`src/rtl/mem_loader.sv`:
```
// ============================================================================
// mem_loader
// ----------------------------------------------------------------------------
// Byte-stream program loader sitting in front of the 256x8 unified memory.
// Frames arrive over a valid/ready byte handshake:
//
//     SYNC_BYTE(8'hA5), ADDR, LEN, LEN data bytes, CHK
//
// LEN = 0 stands for 256 bytes. CHK is the XOR of ADDR, LEN and every data
// byte. Each data byte is written to memory through a one-cycle write pulse
// at consecutive addresses starting at ADDR, with 8-bit wrap-around.
//
// Ports
//   clk       in   1  single clock, all state changes on posedge
//   rst       in   1  asynchronous, active-high reset
//   in_data   in   8  incoming stream byte
//   in_valid  in   1  in_data is valid
//   in_ready  out  1  loader accepts a byte this cycle (low only in WR)
//   mem_addr  out  8  memory write address
//   mem_din   out  8  memory write data
//   mem_we    out  1  memory write enable, one-cycle pulses only
//   busy      out  1  a frame is in progress, CPU must keep off the memory
//   done      out  1  one-cycle pulse, frame finished with a good checksum
//   err       out  1  sticky checksum failure, cleared by the next sync byte
// ============================================================================
module mem_loader (
    input  logic       clk,
    input  logic       rst,
    input  logic [7:0] in_data,
    input  logic       in_valid,
    output logic       in_ready,
    output logic [7:0] mem_addr,
    output logic [7:0] mem_din,
    output logic       mem_we,
    output logic       busy,
    output logic       done,
    output logic       err
);

    localparam logic [7:0] SYNC_BYTE = 8'hA5;

    // Frame-parsing states.
    localparam logic [2:0] ST_IDLE = 3'd0;
    localparam logic [2:0] ST_ADDR = 3'd1;
    localparam logic [2:0] ST_LEN  = 3'd2;
    localparam logic [2:0] ST_DATA = 3'd3;
    localparam logic [2:0] ST_WR   = 3'd4;
    localparam logic [2:0] ST_CHK  = 3'd5;

    logic [2:0] state;
    logic [7:0] ptr;        // next memory address to write
    logic [8:0] cnt;        // data bytes still expected (256 needs 9 bits)
    logic [7:0] xor_acc;    // running checksum over ADDR, LEN and data
    logic       accept;     // a byte transfers on this clock edge

    // The WR cycle is where the memory captures the byte, so the stream is
    // stalled there. in_ready depends on the state register only, which
    // keeps the handshake free of any combinational path from in_valid.
    assign in_ready = (state != ST_WR);
    assign accept   = in_valid & in_ready;

    // NOTE: every register here, including the memory-port outputs, is reset
    // asynchronously so that an aborted frame drops mem_we and busy at once;
    // the memory array itself lives outside and keeps what was written.
    always_ff @(posedge clk or posedge rst) begin
        if (rst) begin
            state    <= ST_IDLE;
            ptr      <= 8'h00;
            cnt      <= 9'd0;
            xor_acc  <= 8'h00;
            mem_addr <= 8'h00;
            mem_din  <= 8'h00;
            mem_we   <= 1'b0;
            busy     <= 1'b0;
            done     <= 1'b0;
            err      <= 1'b0;
        end else begin
            // NOTE: non-blocking assignments throughout; the defaults below
            // are overridden later in the same block, and the last write wins.
            done   <= 1'b0;
            mem_we <= 1'b0;

            case (state)
                ST_IDLE: begin
                    // Anything but the sync marker is line noise and dropped.
                    if (accept && in_data == SYNC_BYTE) begin
                        state <= ST_ADDR;
                        err   <= 1'b0;
                        busy  <= 1'b1;
                    end
                end

                ST_ADDR: begin
                    if (accept) begin
                        ptr     <= in_data;
                        xor_acc <= in_data;
                        state   <= ST_LEN;
                    end
                end

                ST_LEN: begin
                    if (accept) begin
                        cnt     <= (in_data == 8'h00) ? 9'd256 : {1'b0, in_data};
                        xor_acc <= xor_acc ^ in_data;
                        state   <= ST_DATA;
                    end
                end

                ST_DATA: begin
                    // A byte equal to SYNC_BYTE here is plain payload.
                    if (accept) begin
                        mem_addr <= ptr;
                        mem_din  <= in_data;
                        mem_we   <= 1'b1;
                        xor_acc  <= xor_acc ^ in_data;
                        ptr      <= ptr + 8'd1;
                        cnt      <= cnt - 9'd1;
                        state    <= ST_WR;
                    end
                end

                ST_WR: begin
                    // mem_we already falls through the default above.
                    state <= (cnt == 9'd0) ? ST_CHK : ST_DATA;
                end

                ST_CHK: begin
                    // Written bytes are not rolled back on a bad checksum.
                    if (accept) begin
                        if (in_data == xor_acc) begin
                            done <= 1'b1;
                        end else begin
                            err <= 1'b1;
                        end
                        busy  <= 1'b0;
                        state <= ST_IDLE;
                    end
                end

                default: begin
                    state <= ST_IDLE;
                    busy  <= 1'b0;
                end
            endcase
        end
    end

endmodule
```
`config.mk`:
```
export PLATFORM = ihp-sg13g2
export DESIGN_NAME = mem_loader
export DESIGN_NICKNAME = d
export VERILOG_FILES = /design/src/rtl/mem_loader.sv
export SDC_FILE = /design/constraint.sdc
export NUM_CORES = 1
export LEC_CHECK = 0
export ABC_AREA = 1
export BUFFER_PORTS_ARGS = -buffer_cell sg13g2_buf_2
export CAP_MARGIN = 20
export CORE_UTILIZATION = 59
export CTS_BUF_LIST = sg13g2_buf_2
export DETAILED_ROUTE_END_ITERATION = 16
export GPL_ROUTABILITY_DRIVEN = 1
export HOLD_SLACK_MARGIN = 0.03
export PLACE_DENSITY_LB_ADDON = 0.25
export SLEW_MARGIN = 15
export SYNTH_ARGS = -nofsm -noshare
export SYNTH_HDL_FRONTEND = slang
export SYNTH_SLANG_ARGS = --single-unit
```
`constraint.sdc`:
```
create_clock -name clk -period 1.25 [get_ports clk]
set_input_delay 0.125 -clock clk [delete_from_list [all_inputs] [get_ports clk]]
set_output_delay 0.125 -clock clk [all_outputs]
set_load 0.01 [all_outputs]
```
# Yosys cells after proc, flatten, opt, wreduce, memory -nomap -nowiden
# Cells that the tools add are included.
# classes
bitwise_logic,3
n_reduce_logical,17
n_eq_ne,15
add_sub_neg,2
muxes,28
# ops
cell,n
8-bit case mux with 2 select lines,2
9-bit 2-to-1 mux,3
8-bit 2-to-1 mux,3
3-bit 2-to-1 mux,6
3-bit case mux with 6 select lines,1
9-bit case mux with 2 select lines,1
"2-bit inequality test, second input constant",6
3-bit AND reduction,4
1-bit 2-to-1 mux,10
9-bit logical NOT,1
"9-bit by 1-bit subtractor with 9-bit output, second input constant",1
"8-bit by 1-bit adder with 8-bit output, second input constant",1
8-bit equality test,1
"8-bit equality test, second input constant",1
8-bit logical NOT,1
2-bit nonzero test,4
8-bit XOR,1
"3-bit by 2-bit equality test with 1-bit output, second input constant",2
"3-bit equality test, second input constant",2
5-bit AND reduction,1
4-bit AND reduction,1
4-bit OR reduction,1
"3-bit by 1-bit equality test with 1-bit output, second input constant",1
3-bit logical NOT,1
9 further kinds,9
# word_totals
output_inout_bits,21
inputBits,11
regBits,48

# Logic depth before layout (Yosys ltp)
# Gate-level depths: netlist of run 1.
# depth
depth_word,5
mapped_depth,10
mapped_depth_nobuf,10

# Worst setup path after synthesis of run 1
# OpenSTA, ideal clock, no wires.
# synth_timing
kind,reg2reg
start,register state[0]
end,register mem_din[0]
synth_period_minus_slack_ns,1.057
path_stages_with_launch,7
required_ns,1.128
n_path_buf,1
arrival_time_ns,0.935
setup_slack_ns,0.193
cell_sequence,dfrbpq_1 > inv_1 > nor3_2 > inv_1 > nor2_2 > buf_2 > mux2_1
# synth_between
elab_chain_cells,3
elab_cells_between_ends,4
cone_classes,2 x eq/ne; 1 x bitwise; 1 x reduce/logical
# synth_rtl
item,line,source
start: declaration,50,logic [2:0] state;
start signal: assignment,124,state <= (cnt == 9'd0) ? ST_CHK : ST_DATA;
3-bit inequality test,59,assign in_ready = (state != ST_WR);
1-bit AND,60,assign accept = in_valid & in_ready;
2-bit AND reduction (no source line) (*),-,
end signal: assignment,113,mem_din <= in_data;
end: declaration,33,"output logic [7:0] mem_din,"
# Mark *: on every way between the ends. The rest lies on a longest branch, timed or not.
# A chain may end at the register's enable or synchronous reset.

# Final worst setup path of run 1
# layout_timing
start,register state[0]
end,register mem_addr[7]
# layout_between
elab_chain_cells,3
elab_cells_between_ends,4
cone_classes,2 x eq/ne; 1 x bitwise; 1 x reduce/logical
# layout_rtl
item,line,source
3-bit inequality test,59,
1-bit AND,60,
2-bit AND reduction (no source line) (*),-,
end signal: assignment,112,mem_addr <= ptr;
end: declaration,32,"output logic [7:0] mem_addr,"
# Marked as above.

==> results of run 1 <==
cell type report:
type	instances	share of cell area, %
inverters	40	4.25
repair buffers	68	11.8
multi-input cells	208	36.9
flip-flops and latches	48	45.5
clock buffers	9	1.58
per-stage QoR:
step	instances	setup WS, ps	area, µm²	power (W)	hold WS [ps]
after floorplan	306	78.2	4560	0.00455	237
after global placement	357	121	5020	0.00510	279
after detailed placement	357	87.0	5020	0.00519	279
after CTS	366	65.4	5100	0.00562	45.5
after global routing	373	0.237	5160	0.00599	41.8
final	373	98.4	5160	0.00564	71.6
registers in the layout, summed over array words and instances, names as in the netlist:
name and cells:
xor_acc 8, busy 1, cnt 9, mem_din 8, state 3, mem_addr 8, done 1, err 1
ptr 8, mem_we 1
per-layer routing:
metal | track usage [%] | wire length (µm)
Metal2 | 20.0 | 4350
Metal3 | 11.6 | 3660
Metal4 | 0.0614 | 325
Metal5 | 0 | 28
final timing paths:
check | startpoint | end | slack [ps] | cells after the start
worst min-delay path | in_data[3] | mem_din[3]$_DFFE_PP0P_ | 70 | 3
min in group asynchronous | rst | mem_din[3]$_DFFE_PP0P_ | 260 | 2
max in group asynchronous | rst | cnt[1]$_DFFE_PP0P_ | 690 | 4
worst min register to register | cnt[8]$_DFFE_PP0P_ | cnt[8]$_DFFE_PP0P_ | 300 | 2
worst max register to register | state[0]$_DFFE_PP0P_ | mem_addr[7]$_DFFE_PP0P_ | 100 | 6
worst max-delay path | state[0]$_DFFE_PP0P_ | mem_addr[7]$_DFFE_PP0P_ | 100 | 6
repair_timing:
action                     CTS  global route
setup buffers                0             7
hold buffers                 0             0
setup endpoints to repair    0            21
gates resized for setup      0             4
layout by cell type (no fill, tap or decap), drive strengths merged:
cell / n
nand3: 13
a221oi: 2
o21ai: 25
a22oi: 8
xor2: 12
nor3: 5
nor2: 35
nor2b: 2
nand2: 56
a21oi: 31
inv: 40
dfrbpq: 48
nor4: 2
and2: 3
buf: 77
a21o: 1
nand4: 4
mux2: 2
xnor2: 4
nand2b: 1
nand3b: 2
power groups by stage:
stage | Combinational (W) | Clock [W] | Sequential, W
after floorplan | 0.00121 | 0 | 0.00334
after global placement | 0.00174 | 0 | 0.00336
after detailed placement | 0.00181 | 0 | 0.00338
after CTS | 0.00182 | 0.000460 | 0.00334
after global routing | 0.00209 | 0.000508 | 0.00339
final | 0.00186 | 0.000439 | 0.00334
cells by family after synthesis:
logic type / Yosys count / share of synthesized area [%]
AO/OA/AOI/OAI: 67 / 14.0
XOR/XNOR: 16 / 5.09
buffers and inverters: 50 / 6.80
flip-flops: 48 / 51.6
multiplexers: 2 / 0.796
AND/OR/NAND/NOR: 123 / 21.8
worst max-delay path: stages, from the launching register on:
cell and delay (ps):
dfrbpq_1 250, inv_1 120, nor3_2 120, inv_1 70, nor2_2 140, buf_2 160, mux2_1 170
==> impl_results.md, run 1 <==
* PortBufs at 31
* Top post-synthesis cells by count: nand2_1, dfrbpq_1, inv_1
* Final Setup Violations at 0
* First-pass DRT Iterations at 4
* DP HPWL at 6520 µm
* Total gr overflow at 0
* Clk Latency, worst-skew pair at 260 ps
* CP Max Fanout at 8
* Arrival time of the worst setup path at 1290 ps
* Share of layout cells above drive strength 1 at 15.5%
* Root Buffer: buf_2
* Die area at 15100 µm²
* Number of DRC markers in iteration 0 at 161
* Maximum Capacitance Violations at 0
* Synth Cell Area at 4560 µm²
* Setup crit end kind: register
* Critical Path RT at 1390 ps
* Critical Path Start Type: register
* Final Util at 71.1%
* Largest cells by area after synthesis: dfrbpq_1, nand2_1, a21oi_1
* First-pass GRT wire length at 13300 µm
* Tcrit/Tclk final at 92.1%
* Clk_skew at 11.2 ps
* Layout filler cell count at 369
* VDD IR-drop max at 9.60 mV
* Starting Density at 62.8%
* Hold Crit Class: input port to register
* Clock transition at path regs at 70 ps
* Initial antenna violation count at 0
* Die Width at 123 µm
* Gate power share at 33.0%
* Flop pwr share at 59.2%
* Number of distinct library cells after synthesis at 26
* Leak pwr at 152 nW
* Largest net degree at the start of global routing at 9
* Kind of critical path: register to register
* Clock sink total at 48
* Warnings, synthesis at 1
* Tmin final at 1150 ps
* Most common cell in the netlist: nand2_1
* Syn Inst Count at 306
* Chip height at 123 µm
* RSZ-0062 raised after global routing: false
* Syn Nets at 317
* CTS Buf Count at 9
* Slew HR at 90.5%
* Share of the synthesized area in the top cell type at 51.6%
* Core area at 7260 µm²
* Gp weighted congestion at 0.495
* Fin Setup TNS at 0 ps
* Row count at 22
* Via density at 6.11
* I/O Pins at 32
* Max-fanout violation count at 0
* Status: complete, no violations
* Pwr per Cell Area at 1090 nW/µm²
* Largest area contributor in the netlist: dfrbpq_1
* FF+latch area at 2350 µm²
* Area Overhead vs Synth at 13.2%
* Fraction of power spent switching nets at 29.7%
* DR WL/cell at 22.4 µm
* Net Switching at 0.00168 W
* Antenna diodes at 0
* Seq cells post-synth at 48
* Peak Freq at 868 MHz
* GRT Total Usage at 7.64%
* Pint at 0.00396 W
* Final hold vios at 0
* Antenna Nets Post-Route at 0
* Clock group share of total power at 7.8%
* Fin. max-slew vios at 0
* Least-Margin Pin Slew at 237 ps
* Most used DFF post-synth: dfrbpq_1
* Nets@finish at 386
* H-tree Lvls at 3
* Clock tree from TritonCTS: done
* Multi-input gate area at 1900 µm²
* Avg Cell Area, Syn at 14.9 µm²
* Final routed DRC violation total at 0
* Number of global-route vias before repair at 2248
* Seq/Total Area, Yosys at 51.6%
* Tap Count at 0
* Post-Route WL at 8370 µm
* Via count at 2278
* Clock Tree Buf Depth at 2
Power figures use the tool's default switching activity.
==> inputs of run 2 (changes only) <==
--- a/config.mk
+++ b/config.mk
@@ -6,11 +6,11 @@
 export NUM_CORES = 1
 export LEC_CHECK = 0
 export ABC_AREA = 1
-export BUFFER_PORTS_ARGS = -buffer_cell sg13g2_buf_2
 export CAP_MARGIN = 20
-export CORE_UTILIZATION = 59
+export CORE_UTILIZATION = 63
 export CTS_BUF_LIST = sg13g2_buf_2
 export DETAILED_ROUTE_END_ITERATION = 16
+export DONT_BUFFER_PORTS = 1
 export GPL_ROUTABILITY_DRIVEN = 1
 export HOLD_SLACK_MARGIN = 0.03
 export PLACE_DENSITY_LB_ADDON = 0.25
==> run 2 against run 1 <==
Against the previous run: sequential share of layout area rose by 2.0 points; worst hold slack got worse by 23 ps; global-route usage rose by 0.76 points; first-iteration DRC count fell by 8.7%.
==> impl_results.md, run 2 (same netlist as run 1, synthesis figures left out) <==
* Number of DRC markers in iteration 0 at 147 (-8.7%)
* VDD IR-drop max at 11.3 mV (+18%)
* Hold Path Origin: in_data[1]
* Max-fanout violation count at 0 (unchanged)
* Share of layout cells above drive strength 1 at 6.94% (-8.6 points)
* I/O Pins at 32 (unchanged)
* Layout filler cell count at 342 (-7.3%)
* Worst R2R Path Depth at 9 (+3)
* Final routed DRC violation total at 0 (unchanged)
* Reg2Reg Launch Point: state[0]$_DFFE_PP0P_
* Post-CTS setup buffer count at 0 (unchanged)
* Antenna Nets Post-Route at 0 (unchanged)
* Gp weighted congestion at 0.477 (-3.6%)
* DP HPWL at 6010 µm (-7.9%)
* Setup slack, reg-to-reg at 80 ps (-20 ps)
* Max reg flops at 9 (unchanged)
* Clock Tree Buf Depth at 2 (unchanged)
* Status: complete, no violations
* Least-Margin Pin Slew at 282 ps (+44.8 ps)
* Starting Density at 64.9% (+2.1 points)
* Dpl ws at 112 ps (+25.4 ps)
* Tap Count at 0 (unchanged)
* Peak Freq at 855 MHz (-1.5%)
* CTS Buf Count at 9 (unchanged)
* Hold WS at 48.3 ps (-23.4 ps)
* Critical Path RT at 1390 ps (about the same)
* Initial antenna violation count at 0 (unchanged)
* Final Setup Violations at 0 (unchanged)
* Non-filler cells in the finished layout at 346 (-7.2%)
* Slew HR at 88.8% (-1.8 points)
* Die Width at 120 µm (-2.3%)
* Most frequent cells in the layout: nand2_1, dfrbpq_1, inv_1, a21oi_1, nor2_1
* First-pass GRT wire length at 13400 µm (+0.87%)
* Arrival time of the worst setup path at 1310 ps (+20 ps)
* Clk Latency, worst-skew pair at 270 ps (about the same)
* Largest net degree at the start of global routing at 9 (unchanged)
* Pwr per Cell Area at 1100 nW/µm² (+0.68%)
* Tmin final at 1170 ps (+17.5 ps)
* Clock transition at path regs at 80 ps (about the same)
* Nets@finish at 359 (-7.0%)
* RSZ-0062 raised after global routing: false
* Die area at 14400 µm² (-4.6%)
* Placed insts at 328 (-8.1%)
* Clk_skew at 13.8 ps (+2.59 ps)
* Final worst-path setup slack at 80.9 ps (-17.5 ps)
* Tcrit/Tclk final at 93.5% (+1.4 points)
* GRT Total Usage at 8.40% (+0.76 points)
* Number of global-route vias before repair at 2164 (-3.7%)
* Biggest register: cnt
* CP Max Fanout at 5 (-3)
* Root Buffer: buf_2
* Critical Path Start Type: register
* DR WL/cell at 23.9 µm (+6.5%)
* Leak pwr at 152 nW (-0.17%)
* Multi-input gate area at 1900 µm² (unchanged)
* Core area at 7030 µm² (-3.3%)
* Commonest non-fill, non-tap cell in the layout: nand2_1
* Setup crit end kind: register
* Fin Setup TNS at 0 ps (unchanged)
* Kind of critical path: register to register
* Final instance area at 4940 µm² (-4.3%)
* Chip height at 120 µm (-2.3%)
* Placement-stage cell area at 4710 µm² (-6.1%)
* R2R Path End: state[1]$_DFFE_PP0P_
* PortBufs at 0 (-100%)
* H-tree Lvls at 3 (unchanged)
* Hold Crit Class: input port to register
* Antenna diodes at 0 (unchanged)
* Fin. max-slew vios at 0 (unchanged)
* Hold path depth at 3 (unchanged)
* FF+latch area at 2350 µm² (unchanged)
* Clock tree from TritonCTS: done
* Worst Hold Path EP: done$_DFF_PP0_
* Clock sink total at 48 (unchanged)
* Area Overhead vs Synth at 8.35%
* Final hold vios at 0 (unchanged)
* Total gr overflow at 0 (unchanged)
* Post-Route WL at 8270 µm (-1.2%)
* Via count at 2148 (-5.7%)
* Via density at 6.21 (+1.7%)
* First-pass DRT Iterations at 4 (unchanged)
* Maximum Capacitance Violations at 0 (unchanged)
* Row count at 22 (unchanged)
==> run 2: cell types whose count changed in the layout (fill, tap and decap cells not counted), sizes merged <==
cell,before,now
dlygate4sd3,0,6
buf,77,41
dlygate4sd2,0,3
==> run 2: cell type report <==
class | count | share of cell area, %
inverter | 40 | 4.48
multi-input combinational | 208 | 38.5
sequential | 48 | 47.6
timing repair buffer | 41 | 7.78
clock buffer | 9 | 1.65
==> run 2: critical path, cell delays in order, from the launching register on <==
cell and delay [ps]:
dfrbpq_1 230, nor2_2 120, inv_1 90, nor2_2 120
nor2_1 60, nand2_1 60, nand2_1 100, buf_1 120
a21oi_1 80, a21oi_1 60
==> run 2: worst max path at each step <==
stage	from	endpoint	slack, ps	cells after the start
floorplan	rst	busy$_DFFE_PP0P_	80	1
global placement	state[0]$_DFFE_PP0P_	cnt[6]$_DFFE_PP0P_	180	8
detailed placement	state[0]$_DFFE_PP0P_	cnt[2]$_DFFE_PP0P_	110	7
CTS	in_data[4]	state[1]$_DFFE_PP0P_	60	11
global route	state[0]$_DFFE_PP0P_	state[1]$_DFFE_PP0P_	2	9
finish	state[0]$_DFFE_PP0P_	state[1]$_DFFE_PP0P_	80	9
==> run 2: what timing repair did <==
action	CTS	global route
hold buffers	9	0
gates resized for setup	0	8
hold endpoints to repair	28	0
setup endpoints to repair	0	13
==> run 2: per-layer routing <==
layer | wire, µm | global-route usage, % | up-vias
Metal5 | 20 | 0 | -
Metal4 | 342 | 0 | 2
Metal3 | 3530 | 12.8 | 57
Metal2 | 4380 | 21.9 | 971
Metal1 | - | - | 1118
==> run 2: stage by stage <==
stage	total power (W)	utilization [%]
floorplan	0.00455	-
global placement	0.00490	67.0
detailed placement	0.00496	67.0
CTS	0.00542	70.3
global route	0.00578	70.4
finish	0.00543	70.4
==> run 2: report_power, final <==
part           total (W)  switching (W)  internal, W
sequential       0.00341       0.000376      0.00304
combinational    0.00157       0.000936     0.000637
clock           0.000445       0.000303     0.000142
==> inputs of run 3 (changes only) <==
--- a/config.mk
+++ b/config.mk
@@ -7,7 +7,7 @@
 export LEC_CHECK = 0
 export ABC_AREA = 1
 export CAP_MARGIN = 20
-export CORE_UTILIZATION = 63
+export CORE_UTILIZATION = 68
 export CTS_BUF_LIST = sg13g2_buf_2
 export DETAILED_ROUTE_END_ITERATION = 16
 export DONT_BUFFER_PORTS = 1
==> constraint.sdc (replaced) <==
create_clock -name clk -period 1.46 [get_ports clk]
set_input_delay 0.146 -clock clk [delete_from_list [all_inputs] [get_ports clk]]
set_output_delay 0.146 -clock clk [all_outputs]
set_load 0.01 [all_outputs]
==> run 3 against run 2 <==
Against the previous run: global-route usage hardly changed; utilization grew 5.2 points; wire length is 3.1% lower; cell count down 3.2%; sequential power down 14%.
==> impl_results.md, run 3 (same netlist as run 1, synthesis figures left out) <==
* Clk_skew at 13.5 ps (-0.285 ps)
* First-pass GRT wire length at 12900 µm (-3.7%)
* Flop pwr share at 63.6% (+0.7 points)
* Nets@finish at 348 (-3.1%)
* Hold WS at 46.8 ps (-1.48 ps)
* Gate power share at 28.2% (-0.7 points)
* CP endpoint: cnt[0]$_DFFE_PP0P_
* Fin Setup TNS at 0 ps (unchanged)
* Critical Path RT at 1580 ps (+190 ps)
* Number of global-route vias before repair at 2084 (-3.7%)
* Core area at 6480 µm² (-7.8%)
* Pint at 0.00324 W (-15%)
* Kind of critical path: register to register
* Worst R2R Path Depth at 8 (-1)
* Final hold vios at 0 (unchanged)
* Arrival time of the worst setup path at 1450 ps (+140 ps)
* Most frequent cells in the layout: nand2_1, dfrbpq_1, inv_1, a21oi_1, nor2_1
* CP startpoint: state[0]$_DFFE_PP0P_
* Pwr per Cell Area at 941 nW/µm² (-14%)
* PortBufs at 0 (unchanged)
* First-pass DRT Iterations at 4 (unchanged)
* Antenna diodes at 0 (unchanged)
* Fin. max-slew vios at 0 (unchanged)
* Tcrit/Tclk final at 91.3% (-2.2 points)
* Largest net degree at the start of global routing at 9 (unchanged)
* VDD IR-drop max at 11.1 mV (-2.1%)
* Chip height at 117 µm (-2.7%)
* Max reg flops at 9 (unchanged)
* Initial antenna violation count at 0 (unchanged)
* Status: complete, no violations
* Tap Count at 0 (unchanged)
* Tmin final at 1330 ps (+164 ps)
* Number of DRC markers in iteration 0 at 120 (-18%)
* Clock sink total at 48 (unchanged)
* Placement-stage cell area at 4630 µm² (-1.7%)
* Starting Density at 70.4% (+5.5 points)
* Hold Crit Class: input port to register
* H-tree Lvls at 3 (unchanged)
* Final instance area at 4890 µm² (-1.0%)
* Total power at 0.00461 W (-15%)
* Final Setup Violations at 0 (unchanged)
* Die area at 13700 µm² (-5.2%)
* Setup crit end kind: register
* R2R Path End: cnt[0]$_DFFE_PP0P_
* Peak Freq at 750 MHz (-12%)
* DP HPWL at 5920 µm (-1.5%)
* Area Overhead vs Synth at 7.24%
* Post-Route WL at 8010 µm (-3.1%)
* CTS Buf Count at 9 (unchanged)
* Via density at 6.42 (+3.5%)
* Clock tree from TritonCTS: done
* Critical Path Start Type: register
* Share of layout cells above drive strength 1 at 5.97% (-0.97 points)
* Die Width at 117 µm (-2.7%)
* Post-CTS setup buffer count at 0 (unchanged)
* Setup slack, reg-to-reg at 130 ps (+50 ps)
* I/O Pins at 32 (unchanged)
* Max-fanout violation count at 0 (unchanged)
* RSZ-0062 raised after global routing: false
* Fraction of power spent switching nets at 29.6% (-0.15 points)
* Leak pwr at 128 nW (-16%)
* Biggest register: cnt
* Clock transition at path regs at 70 ps (about the same)
* Antenna Nets Post-Route at 0 (unchanged)
* Via count at 2152 (+0.19%)
* Root Buffer: buf_2
* Gp weighted congestion at 0.479 (+0.46%)
* Clk Latency, worst-skew pair at 250 ps (-20 ps)
* Commonest non-fill, non-tap cell in the layout: nand2_1
* Slew HR at 87.8% (-0.99 points)
* Non-filler cells in the finished layout at 335 (-3.2%)
* Row count at 21 (-4.5%)
* Net Switching at 0.00136 W (-16%)
* Reg2Reg Launch Point: state[0]$_DFFE_PP0P_
* Placed insts at 315 (-4.0%)
* Final routed DRC violation total at 0 (unchanged)
* Clock group share of total power at 8.2% (about the same)
* GRT Total Usage at 8.36% (-0.042 points)
* CP Max Fanout at 8 (+3)
* Clock Tree Buf Depth at 2 (unchanged)
* Least-Margin Pin Slew at 307 ps (+24.9 ps)
* Maximum Capacitance Violations at 0 (unchanged)
* Total gr overflow at 0 (unchanged)
* DR WL/cell at 23.9 µm (about the same)
[run 3: cell count changes in the layout (fill, tap and decap cells not counted), moves of 3 or more]
cell	previous run	this run
buf_1	26	15
dlygate4sd3_1	6	11
buf_2	15	12
dlygate4sd2_1	3	0
[run 3: power by group through the flow]
stage / logic (W) / clock network [W] / registers (W)
2_1_floorplan: 0.00104 / 0 / 0.00286
6_report: 0.00130 / 0.000378 / 0.00293
3_3_place_gp: 0.00119 / 0 / 0.00296
4_1_cts: 0.00127 / 0.000382 / 0.00294
5_1_grt: 0.00148 / 0.000426 / 0.00298
3_5_place_dp: 0.00125 / 0 / 0.00297
[run 3: how the worst min path moves through the flow]
| stage | start | end | slack [ps] | cells after the start |
|---|---|---|---|---|
| 5_1_grt | in_data[7] | mem_din[7]$_DFFE_PP0P_ | 30 | 2 |
| 2_1_floorplan | in_data[3] | mem_din[3]$_DFFE_PP0P_ | 260 | 2 |
| 3_5_place_dp | in_data[2] | mem_din[2]$_DFFE_PP0P_ | 280 | 2 |
| 4_1_cts | in_data[5] | mem_din[5]$_DFFE_PP0P_ | 30 | 2 |
| 3_3_place_gp | in_data[2] | mem_din[2]$_DFFE_PP0P_ | 270 | 2 |
| 6_report | in_data[5] | cnt[5]$_DFFE_PP0P_ | 50 | 2 |
[run 3: timing repair]
action / 4_1_cts / 5_1_grt
hold endpoints to repair: 12 / 3
gates resized for setup: 0 / 1
hold buffers: 8 / 3
setup endpoints to repair: 0 / 2
[run 3: worst max-delay path: stages (launching register included)]
cell and delay (ps):
dfrbpq_1 240, inv_1 120, nor3_2 120, buf_1 160, buf_1 190, buf_1 150
a21oi_1 100, o21ai_1 60, o21ai_1 60
[run 3: per-stage QoR]
step	setup slack, ps	utilization [%]
after CTS	130	74.7
after floorplan	267	-
after global routing	21.9	75.5
after detailed placement	165	71.5
final	127	75.5
after global placement	236	71.5
[run 3: layout make-up]
class | instances | area, µm²
Clock buffer | 9 | 81.6
Fill cell | 268 | 1590
Inverter | 40 | 220
Multi-Input combinational cell | 208 | 1900
Sequential cell | 48 | 2350
Timing Repair Buffer | 30 | 339
[run 3: routing by layer]
metal,vias to the layer above,track usage [%],wire length (µm)
Metal2,979,22.8,4160
Metal3,77,12.1,3460
Metal4,0,0,393
Metal5,-,0,0
Metal1,1096,-,-
